==> src/rtl/fc_sched_pkg.sv <==
// Shared types and elaboration-time helpers for the FC / conv MAC schedulers.
// Latency: n/a (package only).
// Backpressure: n/a. Holds the FSM state enum, clog2/ceil_div/sat_dw and the
// lane/chunk constants of the default FC configuration (PE_NUM=8, IN_LEN=120).
package fc_sched_pkg;

  typedef enum logic [1:0] {
    IDLE  = 2'd0,
    FEED  = 2'd1,
    DRAIN = 2'd2,
    OUT   = 2'd3
  } fc_state_e;

  function automatic int clog2(input int v);
    int r;
    r = 0;
    while ((1 << r) < v) r++;
    return r;
  endfunction

  function automatic int ceil_div(input int a, input int b);
    return (a + b - 1) / b;
  endfunction

  // Clamp a wide signed value into the signed range of a dw-bit word.
  function automatic logic signed [63:0] sat_dw(input logic signed [63:0] v, input int dw);
    logic signed [63:0] hi;
    logic signed [63:0] lo;
    hi = (64'sd1 <<< (dw - 1)) - 64'sd1;
    lo = -(64'sd1 <<< (dw - 1));
    if (v > hi)      return hi;
    else if (v < lo) return lo;
    else             return v;
  endfunction

  localparam int FC_PE_NUM     = 8;
  localparam int FC_IN_LEN     = 120;
  localparam int FC_LANES      = 2 * FC_PE_NUM;
  localparam int FC_CHUNKS     = ceil_div(FC_IN_LEN, FC_LANES);
  localparam int FC_LAST_VALID = FC_IN_LEN - (FC_CHUNKS - 1) * FC_LANES;

endpackage

==> src/rtl/fc_lane_reducer.sv <==
// Masked signed adder tree over LANES DWIDTH-bit lane products.
// Latency: combinational, 0 cycles.
// Backpressure: none; lanes with index >= lane_cnt contribute 0.
// Ports: lanes (packed lane products, lane 0 in LSBs), lane_cnt (active lane
// count, 0..LANES), sum (signed, DWIDTH+clog2(LANES) bits, cannot overflow).
module fc_lane_reducer
  import fc_sched_pkg::*;
#(
  parameter int DWIDTH = 16,
  parameter int LANES  = 16,
  localparam int CNT_W = clog2(LANES) + 1,
  localparam int SUM_W = DWIDTH + clog2(LANES)
) (
  input  logic [LANES*DWIDTH-1:0] lanes,
  input  logic [CNT_W-1:0]        lane_cnt,
  output logic signed [SUM_W-1:0] sum
);

  always_comb begin
    sum = '0;
    for (int i = 0; i < LANES; i++) begin
      if (i < int'(lane_cnt)) begin
        sum = sum + SUM_W'($signed(lanes[i*DWIDTH +: DWIDTH]));
      end
    end
  end

endmodule

==> src/rtl/fc_mac_scheduler.sv <==
// Sequences one FC layer over the 2*PE_NUM-lane multiplier array, accumulating and saturating one result per neuron.
// Latency: CHUNKS + 1 + MULT_LAT + 1 cycles per neuron with res_ready high; result appears CHUNKS+MULT_LAT+1 cycles after the first read.
// Backpressure: res_valid/res_ready handshake; no reads are issued while a result waits, so stalls never disturb the accumulator.
// Build option: FC_RELU_EN (defined: negative saturated results become 0; undefined: signed result passes unchanged).
// Ports: clk/rst_n (async active-low); start pulse; rd_en, din_addr, w_addr to the input/weight buffers;
//        mult_dout lane products back from the multiplier list; res_data/res_valid/res_ready/res_idx result handshake;
//        busy (layer in progress), done (one-cycle pulse after the last result is accepted).
module fc_mac_scheduler
  import fc_sched_pkg::*;
#(
  parameter int DWIDTH   = 16,
  parameter int PE_NUM   = 8,
  parameter int IN_LEN   = 120,
  parameter int OUT_LEN  = 84,
  parameter int MULT_LAT = 1,
  parameter int ACC_W    = 32,
  parameter int ADDR_W   = 10
) (
  input  logic                       clk,
  input  logic                       rst_n,
  input  logic                       start,
  output logic                       rd_en,
  output logic [ADDR_W-1:0]          din_addr,
  output logic [ADDR_W-1:0]          w_addr,
  input  logic [2*PE_NUM*DWIDTH-1:0] mult_dout,
  output logic [DWIDTH-1:0]          res_data,
  output logic                       res_valid,
  input  logic                       res_ready,
  output logic [ADDR_W-1:0]          res_idx,
  output logic                       busy,
  output logic                       done
);

  localparam int LANES      = 2 * PE_NUM;
  localparam int CHUNKS     = ceil_div(IN_LEN, LANES);
  localparam int LAST_VALID = IN_LEN - (CHUNKS - 1) * LANES;
  localparam int PIPE_D     = 1 + MULT_LAT;  // buffer read + multiplier
  localparam int SUM_W      = DWIDTH + clog2(LANES);
  localparam int CNT_W      = clog2(LANES) + 1;

  localparam logic [ADDR_W-1:0] LAST_CHUNK  = ADDR_W'(CHUNKS - 1);
  localparam logic [ADDR_W-1:0] LAST_NEURON = ADDR_W'(OUT_LEN - 1);

  fc_state_e state_q, state_d;

  logic [ADDR_W-1:0]       chunk_q;
  logic [ADDR_W-1:0]       neuron_q;
  logic [ADDR_W-1:0]       w_cnt_q;      // neuron*CHUNKS + chunk, kept as a running count
  logic [PIPE_D-1:0]       tag_vld_q;
  logic [PIPE_D-1:0]       tag_last_q;
  logic signed [ACC_W-1:0] acc_q;
  logic [DWIDTH-1:0]       res_data_q;
  logic                    res_valid_q;
  logic [ADDR_W-1:0]       res_idx_q;
  logic                    busy_q;
  logic                    done_q;

  logic                    issue;
  logic                    last_chunk;
  logic                    tag_exit;
  logic                    tag_exit_last;
  logic                    accept;
  logic [CNT_W-1:0]        lane_cnt;
  logic signed [SUM_W-1:0] lane_sum;
  logic signed [ACC_W-1:0] acc_sum;
  logic [DWIDTH-1:0]       res_sat;
  logic [DWIDTH-1:0]       res_nxt;

  assign issue         = (state_q == FEED);
  assign last_chunk    = (chunk_q == LAST_CHUNK);
  assign tag_exit      = tag_vld_q[PIPE_D-1];
  assign tag_exit_last = tag_exit & tag_last_q[PIPE_D-1];
  assign accept        = (state_q == OUT) & res_valid_q & res_ready;

  // The tail chunk only carries LAST_VALID real lanes; the rest hold stale data.
  assign lane_cnt = tag_last_q[PIPE_D-1] ? CNT_W'(LAST_VALID) : CNT_W'(LANES);

  fc_lane_reducer #(
    .DWIDTH (DWIDTH),
    .LANES  (LANES)
  ) u_reducer (
    .lanes    (mult_dout),
    .lane_cnt (lane_cnt),
    .sum      (lane_sum)
  );

  assign acc_sum = acc_q + {{(ACC_W-SUM_W){lane_sum[SUM_W-1]}}, lane_sum};
  assign res_sat = DWIDTH'(sat_dw(64'(acc_sum), DWIDTH));

  always_comb begin
    res_nxt = res_sat;
`ifdef FC_RELU_EN
    // After clamping into DWIDTH range the MSB is the sign.
    if (res_sat[DWIDTH-1]) res_nxt = '0;
`endif
  end

  always_comb begin
    state_d = state_q;
    case (state_q)
      IDLE:    if (start)         state_d = FEED;
      FEED:    if (last_chunk)    state_d = DRAIN;
      DRAIN:   if (tag_exit_last) state_d = OUT;
      OUT:     if (accept)        state_d = (neuron_q == LAST_NEURON) ? IDLE : FEED;
      default:                    state_d = IDLE;
    endcase
  end

  always_ff @(posedge clk or negedge rst_n) begin
    if (!rst_n) state_q <= IDLE;
    else        state_q <= state_d;
  end

  always_ff @(posedge clk or negedge rst_n) begin
    if (!rst_n) begin
      chunk_q     <= '0;
      neuron_q    <= '0;
      w_cnt_q     <= '0;
      tag_vld_q   <= '0;
      tag_last_q  <= '0;
      acc_q       <= '0;
      res_data_q  <= '0;
      res_valid_q <= 1'b0;
      res_idx_q   <= '0;
      busy_q      <= 1'b0;
      done_q      <= 1'b0;
    end else begin
      done_q     <= 1'b0;
      tag_vld_q  <= {tag_vld_q[PIPE_D-2:0], issue};
      tag_last_q <= {tag_last_q[PIPE_D-2:0], issue & last_chunk};
      if (tag_exit) acc_q <= acc_sum;

      case (state_q)
        IDLE: begin
          if (start) begin
            neuron_q <= '0;
            chunk_q  <= '0;
            w_cnt_q  <= '0;
            acc_q    <= '0;
            busy_q   <= 1'b1;
          end
        end
        FEED: begin
          chunk_q <= chunk_q + ADDR_W'(1);
          w_cnt_q <= w_cnt_q + ADDR_W'(1);
        end
        DRAIN: begin
          if (tag_exit_last) begin
            res_data_q  <= res_nxt;
            res_valid_q <= 1'b1;
            res_idx_q   <= neuron_q;
          end
        end
        OUT: begin
          if (accept) begin
            res_valid_q <= 1'b0;
            acc_q       <= '0;
            if (neuron_q != LAST_NEURON) begin
              neuron_q <= neuron_q + ADDR_W'(1);
              chunk_q  <= '0;
            end else begin
              busy_q <= 1'b0;
              done_q <= 1'b1;
            end
          end
        end
        default: ;
      endcase
    end
  end

  assign rd_en     = issue;
  assign din_addr  = issue ? chunk_q : '0;
  assign w_addr    = issue ? w_cnt_q : '0;
  assign res_data  = res_data_q;
  assign res_valid = res_valid_q;
  assign res_idx   = res_idx_q;
  assign busy      = busy_q;
  assign done      = done_q;

endmodule

==> config.mk <==
export PLATFORM = ihp-sg13g2
export DESIGN_NAME = fc_mac_scheduler
export DESIGN_NICKNAME = d
export VERILOG_FILES = /design/src/rtl/fc_sched_pkg.sv /design/src/rtl/fc_lane_reducer.sv /design/src/rtl/fc_mac_scheduler.sv
export SDC_FILE = /design/constraint.sdc
export NUM_CORES = 1
export LEC_CHECK = 0
export BUFFER_PORTS_ARGS = -buffer_cell sg13g2_buf_4
export CAP_MARGIN = 5
export CORE_MARGIN = 25
export CORE_UTILIZATION = 48
export DETAILED_ROUTE_END_ITERATION = 16
export MAX_ROUTING_LAYER = Metal4
export PLACE_DENSITY = 0.65
export SYNTH_ARGS = -nofsm -noshare
export SYNTH_HDL_FRONTEND = slang
export SYNTH_SLANG_ARGS = --single-unit
==> constraint.sdc <==
create_clock -name clk -period 16.8 [get_ports clk]
set_input_delay 0.84 -clock clk [delete_from_list [all_inputs] [get_ports clk]]
set_output_delay 0.84 -clock clk [all_outputs]
set_load 0.02 [all_outputs]
# Yosys cells after proc, flatten, opt, wreduce, memory -nomap -nowiden
# Index checks and enable logic that the tools add are counted.
# W data, S select, Z words.
[classes]
magnitude_cmp = 18
add_sub_neg = 19
mux = 49
bitwise_logic = 4
reduce_logical = 12
n_eq_ne = 12
[op_table]
columns = ["operator", "n"]
rows = [
  ["$mux W20", 16],
  ["$add A20 B16 Y20", 15],
  ["$mux W32", 3],
  ["$mux W10", 7],
  ["$pmux W32 S2", 1],
  ["$lt A4 B5 Y1 const A", 8],
  ["$pmux W10 S2", 2],
  ["$add A32 B32 Y32", 1],
  ["$gt A32 B16 Y1 const B", 1],
  ["$lt A32 B16 Y1 const B", 1],
  ["$mux W16", 2],
  ["$add A10 B1 Y10 const B", 3],
  ["$pmux W10 S3", 1],
  ["$lt A3 B5 Y1 const A", 4],
  ["$reduce_and A4 Y1", 4],
  ["$eq A10 B3 Y1 const B", 1],
  ["$eq A10 B7 Y1 const B", 1],
  ["$lt A1 B5 Y1 const A", 2],
  ["$lt A2 B5 Y1 const A", 2],
  ["$ne A10 B7 Y1 const B", 1],
  ["$mux W1", 9],
  ["$mux W2", 4],
  ["$ne A2 B2 Y1 const B", 4],
  ["$pmux W2 S4", 1],
  ["11 further kinds", 20],
]
[word_totals]
out_inout_bits = 50
register_bits = 97

# Depth between registers and ports, before layout
# Gate-level depths: netlist of run 1.
[depth]
word_depth = 37
depth_mapped = 86

# Cells and area by module
# A second synthesis of run 1 with hierarchy kept.
[hier_totals]
cells_unflattened = 5978
hier_area_um2 = 65642.8
[by_module_without_submodules]
columns = ["mod", "n_inst", "cells_per_inst", "area_each_um2"]
rows = [
  ["fc_lane_reducer", 1, 5027, 52387.9],
  ["fc_mac_scheduler", 1, 951, 13254.9],
]

# Worst setup path before layout of run 1
# Ideal clock, no wire load.
[synth_path]
path_kind = "input to register"
from = "input port mult_dout[0]"
to = "register res_data_q[10], in the netlist res_data[10]"
t_required_ps = 16679
t_arrival_ps = 9658
slack_ps = 7021
n_path_buf = 26
setup_time_ps = 121
stages = 81
cell_sequence = "buf_16 > buf_16 > a22oi_1 > buf_4 > or3_1 > a22oi_1 > buf_4 > or2_1 > buf_8 > o21ai_1 > xor2_1 > xnor2_1 > xnor2_1 > nand3b_1 > buf_4 > nand2_1 > and4_1 > nor4_2 > [... 45 more ...] > mux2_1 > mux2_1 > and3_1 > a21o_1 > xnor2_1 > mux2_1 > o21ai_1 > buf_8 > and4_1 > buf_4 > a22oi_1 > a221oi_1 > and4_1 > a21oi_1 > buf_4 > buf_8 > or2_1 > a21oi_2"
[synth_between]
elab_chain_len = 35
word_cells_on_any_way = 36
cone_classes = "16 x add/sub; 2 x order compare; 18 x mux"
[synth_rtl]
columns = ["item", "line", "source"]
rows = [
  ["start, declared", "fc_mac_scheduler.sv:25", "input logic [2*PE_NUM*DWIDTH-1:0] mult_dout,"],
  ["$mux W20 (*)", "fc_lane_reducer.sv:22", "if (i < int'(lane_cnt)) begin"],
  ["$add A20 B16 Y20", "fc_lane_reducer.sv:23", "sum = sum + SUM_W'($signed(lanes[i*DWIDTH +: DWIDTH]));"],
  ["$mux W20 (*)", "fc_lane_reducer.sv:22", ""],
  ["$add A20 B16 Y20", "fc_lane_reducer.sv:23", ""],
  ["$mux W20 (*)", "fc_lane_reducer.sv:22", ""],
  ["$add A20 B16 Y20", "fc_lane_reducer.sv:23", ""],
  ["$mux W20 (*)", "fc_lane_reducer.sv:22", ""],
  ["$add A20 B16 Y20", "fc_lane_reducer.sv:23", ""],
  ["[... 19 more ...]", "-", ""],
  ["$add A20 B16 Y20", "fc_lane_reducer.sv:23", ""],
  ["$mux W20 (*)", "fc_lane_reducer.sv:22", ""],
  ["$add A20 B16 Y20", "fc_lane_reducer.sv:23", ""],
  ["$mux W20 (*)", "fc_lane_reducer.sv:22", ""],
  ["$add A32 B32 Y32 (*)", "fc_mac_scheduler.sv:87", "assign acc_sum = acc_q + {{(ACC_W-SUM_W){lane_sum[SUM_W-1]}}, lane_sum};"],
  ["$lt A32 B16 Y1", "fc_sched_pkg.sv:32", "else if (v < lo) return lo;"],
  ["$mux W16", "fc_sched_pkg.sv:32", ""],
  ["$mux W16 (*)", "fc_sched_pkg.sv:31", "if (v > hi) return hi;"],
  ["end signal, assigned", "fc_mac_scheduler.sv:149", "res_data_q <= res_nxt;"],
  ["end, declared", "fc_mac_scheduler.sv:52", "logic [DWIDTH-1:0] res_data_q;"],
]
# Every way passes the cells marked *; elsewhere a longest branch is shown, timed or not.
# A chain may end at the register's enable or synchronous reset.

# Final worst setup path of run 1
[layout_path]
from = "input port mult_dout[0]"
to = "register res_data_q[1], in the netlist res_data[1]"
# Same word-level chain as after synthesis.

==> results of run 1 <==
sequential cells by signal (all words and copies together) (netlist names), 10 cells and up:
| name | count |
|---|---|
| acc_q | 32 |
| chunk_q | 10 |
| neuron_q | 10 |
| res_data | 16 |
| res_idx | 10 |
| w_cnt_q | 10 |
placed cells by master, fill, tap and decap left out, types with 4 or more instances in the layout:
cell type / n
nand2b_1: 86
o21ai_1: 302
or3_1: 85
nor2b_1: 52
nor4_1: 135
inv_1: 199
nor2_2: 11
mux2_1: 167
dfrbpq_1: 97
nand2_1: 398
and2_1: 153
nand3b_1: 36
nand2_2: 6
and3_1: 55
buf_1: 197
buf_16: 17
a22oi_1: 91
nand4_1: 121
a21o_1: 126
a21oi_1: 297
nor3_1: 172
and4_1: 84
buf_4: 309
nor2_1: 453
nand3_1: 197
or2_1: 105
a21oi_2: 38
nor3_2: 11
or4_1: 49
a21o_2: 4
xnor2_1: 360
nor4_2: 24
a221oi_1: 143
xor2_1: 123
routing by layer:
metal   wire length, um  GRT usage, %  vias up
Metal5                0             -        -
Metal4             3640        0.0437        0
Metal3            52900          15.7      692
Metal2            59900          23.1    14191
Metal1                -             -    16546
final cells by class:
| type | count | area [um^2] |
|---|---|---|
| Clock buffer | 17 | 771 |
| Sequential cell | 97 | 4750 |
| Fill cell | 7258 | 59500 |
| Timing Repair Buffer | 506 | 5910 |
| Clock inverter | 15 | 81.6 |
| Multi-Input combinational cell | 3897 | 42000 |
| Inverter | 186 | 1020 |
worst paths after layout:
check / slack, ns / end / depth (start not counted) / startpoint
min in group asynchronous: 0.83 / w_cnt_q[9] / 1 / rst_n
min reg2reg: 0.19 / tag_vld_q[1] / 0 / tag_vld_q[0]
max in group asynchronous: 15.00 / acc_q[25] / 5 / rst_n
max: 4.56 / res_data[1] / 58 / mult_dout[0]
max reg2reg: 5.69 / res_data[1] / 58 / tag_last_q[1]
min: 0.19 / tag_vld_q[1] / 0 / tag_vld_q[0]
stage by stage:
step | setup slack [ns] | std cells | area (um^2) | utilization, % | hold WS (ns)
after floorplan | 7.02 | 4918 | 55400 | - | 0.184
after global placement | 4.88 | 4686 | 53700 | 47.1 | 0.185
after detailed placement | 4.45 | 4686 | 53700 | 47.1 | 0.187
after CTS | 4.66 | 4718 | 54500 | 47.8 | 0.193
after global routing | 3.45 | 4718 | 54500 | 47.8 | 0.196
final | 4.56 | 4718 | 54500 | 47.8 | 0.194
cells by family (layout without fill, tap and decap cells):
family,count (synthesis),in the layout
and+or+nand+nor,2240,2240
buffers and inverters,924,724
xor gates and xnor gates,483,483
AOI/OAI and AO/OA,1001,1001
DFF,97,97
muxes,173,173
critical path, delay by kind of cell:
kind	cells	cell delay, ns
mux	7	1.49
compound gates	19	4.00
buf+inv	4	0.67
simple gates	19	3.25
xor+xnor	9	2.08
==> summary.md, run 1 <==
| Metric | Value |
|---|---|
| Outcome | finished with violations |
| Violated checks | fanout limit |
| Final hold vios | 0 |
| Inserted Clock Buffers | 17 |
| Finish-stage setup viols | 0 |
| CP Data Arrival Time | 12.32 ns |
| Post-synthesis simple-gate area fraction | 38.0% |
| Max-fanout violation count | 1 |
| Sink Count | 97 |
| H-tree levels | 4 |
| Warnings, synthesis | 1 |
| CP Data Required Time | 16.88 ns |
| Syn avg cell area | 11.3 um^2 |
| Top post-synthesis cells by area | xnor2_1 9.4%, dfrbpq_1 8.6%, nor2_1 5.9%, mux2_1 5.5%, nand2_1 5.2% |
| Via count | 31429 |
| Global placer's final weighted congestion | 0.684 |
| Seq/Total Area, Yosys | 8.58% |
| Count of pins over their slew limit | 0 |
| Achievable frequency | 81.7 MHz |
| Total Routing Usage GR | 13.2% |
| Pin count of the biggest net entering global routing | 17 |
| Net count reported at finish | 4965 |
| Largest family of logic cells by synthesized area | simple AND/OR/NAND/NOR gates |
| Post-synthesis instance total | 4918 |
| Row count | 89 |
| Clock Path Buffers | 2 |
| Post-synthesis mux area share | 5.79% |
| Yosys top cell area share | 9.44% |
| Core ar. | 114000 um^2 |
| Worst Tran Pin Value | 0.799 ns |
| Post-Syn Nets | 5178 |
| Tcrit/Tclk final | 72.8% |
| DRT antenna net count | 0 |
| Tap cells | 0 |
| Compound-Gate Fraction of Synth Area | 19.3% |
| Antenna diodes | 0 |
| DRC Markers | 0 |
| Fin Setup TNS | 0 ns |
| RSZ-0062 raised after global routing | false |
| Hold/Removal Path Class | register to register |
| Min cycle time layout | 12.24 ns |
| Number of DRC markers in iteration 0 | 1854 |
| Port-buffer cells | 309 |
| Max Clock Skew | 0.00696 ns |
| Initial Util | 48.6% |
| Slew HR | 68.1% |
| MaxCap Viol Count | 0 |
| Max stage delay on crit path | 0.52 ns |
| CP Class | input port to register |
| Distinct cells, synth | 44 |
| I/O Pins | 310 |
| Top fanout value on the critical path | 8 |
| Share of layout cells above drive strength 1 | 9.16% |
| Area Overhead vs Synth | -1.54% |
| Vias per cell | 6.66 |
| Clk pin slew, worst setup/hold paths | 0.03 ns |
| Post-CTS sizing | 0 |
| Chip height | 390 um |
| Routed wire per std cell | 24.7 um |
| Startpoint Class | input port |
| Count leader, synth | nor2_1 |
| Final HPWL DP | 99100 um |
| WL final | 116000 um |
| Die width | 390 um |
| Initial DRT Pass Iterations | 5 |
| Ys flop type | dfrbpq_1 |
| CTS Root Cell | buf_16 |
| First-pass GRT wire length | 185000 um |
| Worst setup EP type | register |
| Clock Latency Late Sink | 0.22 ns |
| Most common library cells after synthesis | 453 x nor2_1, 398 x nand2_1, 364 x buf_1 |
| Critical Path Most Common Cell | a221oi_1 |
| Post-synthesis xor/xnor area fraction | 12.7% |
| Initial antenna violation count | 0 |
| Register bit total from synthesis | 97 |
| Die footprint | 152000 um^2 |
| Slowest cell on the critical path | xnor2_1 |
| CTS tree | done |
| Post-Syn Area | 55400 um^2 |
| Post-CTS Hold Buffers | 0 |
| Synth area leader | xnor2_1 |
| Vias in the first global route | 30480 |
| # Post-CTS Setup Buffers | 0 |
| GRT overflow | 0 |
Power of run 1 is not shown: default switching activity piles up to over one toggle a cycle in this logic, so the estimate is an artifact.
==> inputs of run 2 (changes only) <==
- ABC_AREA: unset -> 1
- PLACE_DENSITY: 0.65 -> 0.69
- clock period: 16.8 -> 10.45 ns (I/O delays scaled with it)
==> run 2 against run 1 <==
Compared with the run above:
- the run still ends with fanout limit unresolved
- worst hold slack got worse by 0.0010 ns
- synthesized area fell by 27%
- synthesized cell count fell by 18%
- clock-buffer cell count did not move
- core utilization rose by 4.9 points
- critical path depth rose by 46
- sequential cell count did not move
- cell count fell by 7.8%
- via count fell by 24%
- register-to-register slack got worse by 2.7 ns
- largest cell class unchanged
==> summary.md, run 2 <==
| Metric | Value |
|---|---|
| Fillcell total | 5298 (-27%) |
| Port-buffer cells | 309 (unchanged) |
| Core ar. | 83200 um^2 (-27%) |
| Tcrit/Tclk final | 90.2% |
| WP buf/inv | 12 (+8) |
| Chip height | 340 um (-13%) |
| Worst setup EP type | register |
| Critical Path Most Common Cell | nand2_2 |
| Via count | 24039 (-24%) |
| Top post-synthesis cells by area | nand2_1 18%, nand3_1 15%, nand2_2 15%, dfrbpq_1 12%, inv_1 6.9% |
| Number of DRC markers in iteration 0 | 1199 (-35%) |
| Warnings, synthesis | 1 (unchanged) |
| Vias per cell | 5.52 (-17%) |
| Initial Util | 48.6% (about the same) |
| Vias in the first global route | 23591 (-23%) |
| Synth area leader | nand2_1 |
| Clock Latency Late Sink | 0.24 ns (+0.02 ns) |
| DR WL Metal4 | 2690 um (-26%) |
| Ys flop type | dfrbpq_1 |
| Dpl cell area | 42700 um^2 (-20%) |
| CP Data Arrival Time | 9.53 ns (-2.79 ns) |
| Worst R2R Path Depth | 80 (+38%) |
| Initial antenna violation count | 0 (unchanged) |
| I/O Pins | 310 (unchanged) |
| Antenna diodes | 0 (unchanged) |
| Sink Count | 97 (unchanged) |
| Area Overhead vs Synth | 8.48% |
| Die width | 340 um (-13%) |
| Top fanout value on the critical path | 8 (unchanged) |
| Post-synthesis instance total | 4031 (-18%) |
| Routed wire per std cell | 19.8 um (-20%) |
| Startpoint Class | input port |
| Share of layout cells above drive strength 1 | 23.8% (+15 points) |
| CTS tree | done |
| CP Class | input port to register |
| Slowest cell on the critical path | o21ai_1 |
| Syn avg cell area | 10.0 um^2 (-11%) |
| GRT overflow | 0 (unchanged) |
| Post-synthesis mux area share | 0.0449% (-5.7 points) |
| Seq/Total Area, Yosys | 11.8% (+3.2 points) |
| Final hold vios | 0 (unchanged) |
| WL final | 86100 um (-26%) |
| Row count | 76 (-15%) |
| Finish-stage setup viols | 0 (unchanged) |
| Most common library cells after synthesis | 983 x nand2_1, 687 x nand3_1, 553 x nand2_2 |
| Hold/Removal Path Class | register to register |
| H-tree levels | 4 (unchanged) |
| Post-synthesis xor/xnor area fraction | 5.97% (-6.7 points) |
| Violated checks | fanout limit |
| DRT antenna net count | 0 (unchanged) |
| Slew HR | 83.3% (+15 points) |
| Largest family of logic cells by synthesized area | simple AND/OR/NAND/NOR gates |
| Count of pins over their slew limit | 0 (unchanged) |
| Post-place setup slack | 0.473 ns (-3.98 ns) |
| Initial DRT Pass Iterations | 5 (unchanged) |
| WL Metal3 | 36300 um (-31%) |
| Compound-Gate Fraction of Synth Area | 11.0% (-8.3 points) |
| Pin count of the biggest net entering global routing | 17 (unchanged) |
| MaxCap Viol Count | 0 (unchanged) |
| Total Routing Usage GR | 13.2% (+0.034 points) |
| Multi-input logic area | 29500 um^2 (-30%) |
| Family with the most delay on the worst path | simple AND/OR/NAND/NOR gates |
| Fin util | 52.7% (+4.9 points) |
| Wl on Metal2 | 47000 um (-21%) |
| Die footprint | 116000 um^2 (-24%) |
| First-pass GRT wire length | 138000 um (-25%) |
| Reg area | 4750 um^2 (unchanged) |
| Top reg by flops | acc_q |
| Count leader, synth | nand2_1 |
| Max stage delay on crit path | 0.19 ns (-0.33 ns) |
| CTS Root Cell | buf_16 |
| Distinct cells, synth | 35 (-20%) |
| Post-CTS Hold Buffers | 0 (unchanged) |
| Design Area, Final | 43800 um^2 (-20%) |
| Worst path depth | 104 (+79%) |
| CP Data Required Time | 10.55 ns (-6.33 ns) |
| DRC Markers | 0 (unchanged) |
| Clk pin slew, worst setup/hold paths | 0.03 ns (about the same) |
| Tap cells | 0 (unchanged) |
| Inserted Clock Buffers | 17 (unchanged) |
| Hold-critical path depth | 0 (unchanged) |
| Most common cell after layout, fill and taps aside | nand2_1 |
| Clock Path Buffers | 2 (unchanged) |
| Max-fanout violation count | 1 (unchanged) |
| Worst Tran Pin Value | 0.419 ns (-0.381 ns) |
| Register bit total from synthesis | 97 (unchanged) |
| Post-Syn Nets | 4291 (-17%) |
| Outcome | finished with violations |
| Final HPWL DP | 76000 um (-23%) |
| Post-Syn Area | 40400 um^2 (-27%) |
| Min cycle time layout | 9.43 ns |
| Max FFs per register | 32 (unchanged) |
| Most frequent cells in the layout | 983 x nand2_1, 687 x nand3_1, 553 x nand2_2, 529 x inv_1, 315 x buf_4 |
| Global placer's final weighted congestion | 0.688 (+0.51%) |
| Post-synthesis simple-gate area fraction | 56.1% (+18 points) |
| PnR worst setup slack | 1.02 ns (-3.54 ns) |
| Yosys top cell area share | 17.7% (+8.2 points) |
| Net count reported at finish | 4599 (-7.4%) |
| Achievable frequency | 106 MHz |
| Max Clock Skew | 0.0354 ns (+0.0284 ns) |
==> run 2: worst paths after layout <==
path                               start       endpoint  slack (ns)
setup reg to reg           tag_last_q[1]    res_data[3]        2.96
min in group asynchronous          rst_n      acc_q[31]        0.49
setup / recovery            mult_dout[1]    res_data[3]        1.02
hold reg to reg            tag_last_q[0]  tag_last_q[1]        0.19
max in group asynchronous          rst_n     w_cnt_q[7]        8.69
hold / removal             tag_last_q[0]  tag_last_q[1]        0.19
==> run 2: cells by family after synthesis <==
kind of cell           after synthesis
flip-flops                          97
AND/OR/NAND/NOR                   2607
multiplexers                         1
XOR/XNOR                           166
AO/OA/AOI/OAI                      444
buffers and inverters              716
==> run 2: final cells by class <==
type	instances	area share, %
Clock buffer	17	1.76
Clock inverter	15	0.186
Inverter	559	7.19
Multi-Input combinational cell	3218	67.4
Sequential cell	97	10.8
Timing Repair Buffer	446	12.6
==> run 2: metrics by stage <==
step / hold WS (ns) / setup TNS, ns / std cells
3_3_place_gp: 0.184 / 0 / 4301
2_1_floorplan: 0.184 / 0 / 4031
6_report: 0.193 / 0 / 4352
3_5_place_dp: 0.184 / 0 / 4301
5_1_grt: 0.197 / -0.345 / 4352
4_1_cts: 0.192 / 0 / 4333
==> run 2: repair_timing <==
action / in CTS / in global routing
setup buffers: 0 / 19
resized for setup: 0 / 7
endpoints found under the setup margin: 0 / 15
==> run 2: routing by layer <==
layer,track usage (%),share of wire [%],vias up
Metal1,-,-,13365
Metal2,24.2,55,10293
Metal3,15.0,42,381
Metal4,0.0473,3.1,0
Metal5,-,0,-
Power of run 2 is left out for the same reason.
==> inputs of run 3 (changes only) <==
- GPL_ROUTABILITY_DRIVEN: unset -> 0
- PLACE_DENSITY: 0.69 -> 0.67
- clock period: 10.45 -> 11.7 ns (I/O delays scaled with it)
==> run 3 against run 2 <==
Compared with the run above:
- the flow still finishes with violations (fanout limit)
- global-route usage about the same
- via count down 0.53%
- cell area fell by 0.43%
- highest routed layer unchanged
==> summary.md, run 3 (synthesis gave the netlist of run 2 again) <==
| Metric | Value |
|---|---|
| Row count | 76 (unchanged) |
| Antenna diodes | 0 (unchanged) |
| Total Routing Usage GR | 13.2% (-0.046 points) |
| Tcrit/Tclk final | 82.2% |
| Slew HR | 83.7% (+0.42 points) |
| WL Metal3 | 36700 um (+1.1%) |
| CTS Root Cell | buf_16 |
| Final HPWL DP | 75900 um (about the same) |
| Most common cell after layout, fill and taps aside | nand2_1 |
| CP Class | input port to register |
| Violated checks | fanout limit |
| H-tree levels | 4 (unchanged) |
| Max Clock Skew | 0.00749 ns (-0.0279 ns) |
| Inserted Clock Buffers | 17 (unchanged) |
| Critical Path Most Common Cell | nand2_2 |
| Routed wire per std cell | 19.8 um (about the same) |
| DR WL Metal4 | 2220 um (-18%) |
| Fin Setup TNS | 0 ns (unchanged) |
| Vias per cell | 5.52 (-0.14%) |
| Max stage delay on crit path | 0.25 ns (+0.06 ns) |
| Fin util | 52.5% (-0.22 points) |
| Clk pin slew, worst setup/hold paths | 0.03 ns (about the same) |
| DRT antenna net count | 0 (unchanged) |
| Die footprint | 116000 um^2 (unchanged) |
| # Post-CTS Setup Buffers | 0 (unchanged) |
| First-pass GRT wire length | 137000 um (-0.90%) |
| Count of pins over their slew limit | 0 (unchanged) |
| Sink Count | 97 (unchanged) |
| Fillcell total | 5345 (+0.89%) |
| Port-buffer cells | 309 (unchanged) |
| Worst Tran Pin Value | 0.408 ns (-0.0105 ns) |
| Initial Util | 48.6% (unchanged) |
| Tap cells | 0 (unchanged) |
| Max FFs per register | 32 (unchanged) |
| Wl on Metal2 | 46700 um (-0.71%) |
| Net count reported at finish | 4582 (-0.37%) |
| Vias in the first global route | 23481 (-0.47%) |
| Finish-stage setup viols | 0 (unchanged) |
| Reg area | 4750 um^2 (unchanged) |
| CP Data Arrival Time | 9.71 ns (+0.18 ns) |
| Top fanout value on the critical path | 8 (unchanged) |
| Achievable frequency | 104 MHz |
| Max-fanout violation count | 1 (unchanged) |
| RSZ-0062 raised after global routing | false |
| Clock Latency Late Sink | 0.22 ns (-0.02 ns) |
| Core ar. | 83200 um^2 (unchanged) |
| Via count | 23912 (-0.53%) |
| Die width | 340 um (unchanged) |
| Post-CTS Hold Buffers | 0 (unchanged) |
| Initial antenna violation count | 0 (unchanged) |
| Worst setup EP type | register |
| Share of layout cells above drive strength 1 | 23.6% (-0.18 points) |
| MaxCap Viol Count | 0 (unchanged) |
| I/O Pins | 310 (unchanged) |
| Clock Path Buffers | 2 (unchanged) |
| WL final | 85700 um (-0.46%) |
| Final hold vios | 0 (unchanged) |
| Most frequent cells in the layout | 983 x nand2_1, 687 x nand3_1, 553 x nand2_2, 529 x inv_1, 309 x buf_4 |
| GRT overflow | 0 (unchanged) |
| Startpoint Class | input port |
| Pin count of the biggest net entering global routing | 17 (unchanged) |
| Min cycle time layout | 9.61 ns |
| Hold/Removal Path Class | register to register |
| DRC Markers | 0 (unchanged) |
| Chip height | 340 um (unchanged) |
| Number of DRC markers in iteration 0 | 1137 (-5.2%) |
| Area Overhead vs Synth | 8.02% |
| CTS tree | done |
| Slowest cell on the critical path | buf_1 |
| CP Data Required Time | 11.80 ns (+1.25 ns) |
| Multi-input logic area | 29500 um^2 (about the same) |
| Post-CTS sizing | 0 (unchanged) |
| Outcome | finished with violations |
| Initial DRT Pass Iterations | 5 (unchanged) |
| Top reg by flops | acc_q |
==> run 3: cell types whose count changed in the layout (fill, tap and decap cells not counted) <==
cell / previous run / this run
buf_1: 128 / 120
buf_4: 315 / 309
buf_2: 3 / 0
a21oi_1: 228 / 230
a21oi_2: 67 / 65
nor2b_1: 37 / 38
nor2b_2: 5 / 4
==> run 3: per-stage QoR <==
step	area (um^2)	std cells	worst slack, ns	hold slack, ns
final	43600	4335	2.09	0.191
after global routing	43600	4335	0.914	0.195
after CTS	43600	4335	2.10	0.192
after detailed placement	42800	4303	1.90	0.184
after global placement	42800	4303	2.00	0.185
after floorplan	40400	4031	3.58	0.184
==> run 3: worst max-delay path: cells and delay by family <==
family          cells  cell delay (ns)
simple gates       74             6.56
buf+inv             7             0.79
compound gates     11             1.47
xor+xnor            2             0.29
==> run 3: path summary, 6_finish.rpt <==
check / slack [ns] / depth (start not counted) / to / startpoint
max: 2.09 / 94 / res_data[10] / mult_dout[1]
min: 0.19 / 0 / tag_vld_q[1] / tag_vld_q[0]
max reg2reg: 4.14 / 72 / res_data[10] / tag_last_q[1]
min reg2reg: 0.19 / 0 / tag_vld_q[1] / tag_vld_q[0]
max in group asynchronous: 9.89 / 6 / w_cnt_q[2] / rst_n
min in group asynchronous: 0.57 / 1 / res_data[1] / rst_n
==> run 3: layout make-up <==
cell class              count  area share (%)
clock buffers              17            1.77
flip-flops and latches     97            10.9
repair buffers            429            12.3
clock inverters            15           0.187
multi-input cells        3218            67.6
inverters                 559            7.22
==> run 3: per-layer routing <==
metal / track usage [%] / share of wire [%]
Metal4: 0.106 / 2.6
Metal5: - / 0
Metal2: 23.8 / 55
Metal3: 15.0 / 43
Power of run 3 is left out for the same reason.
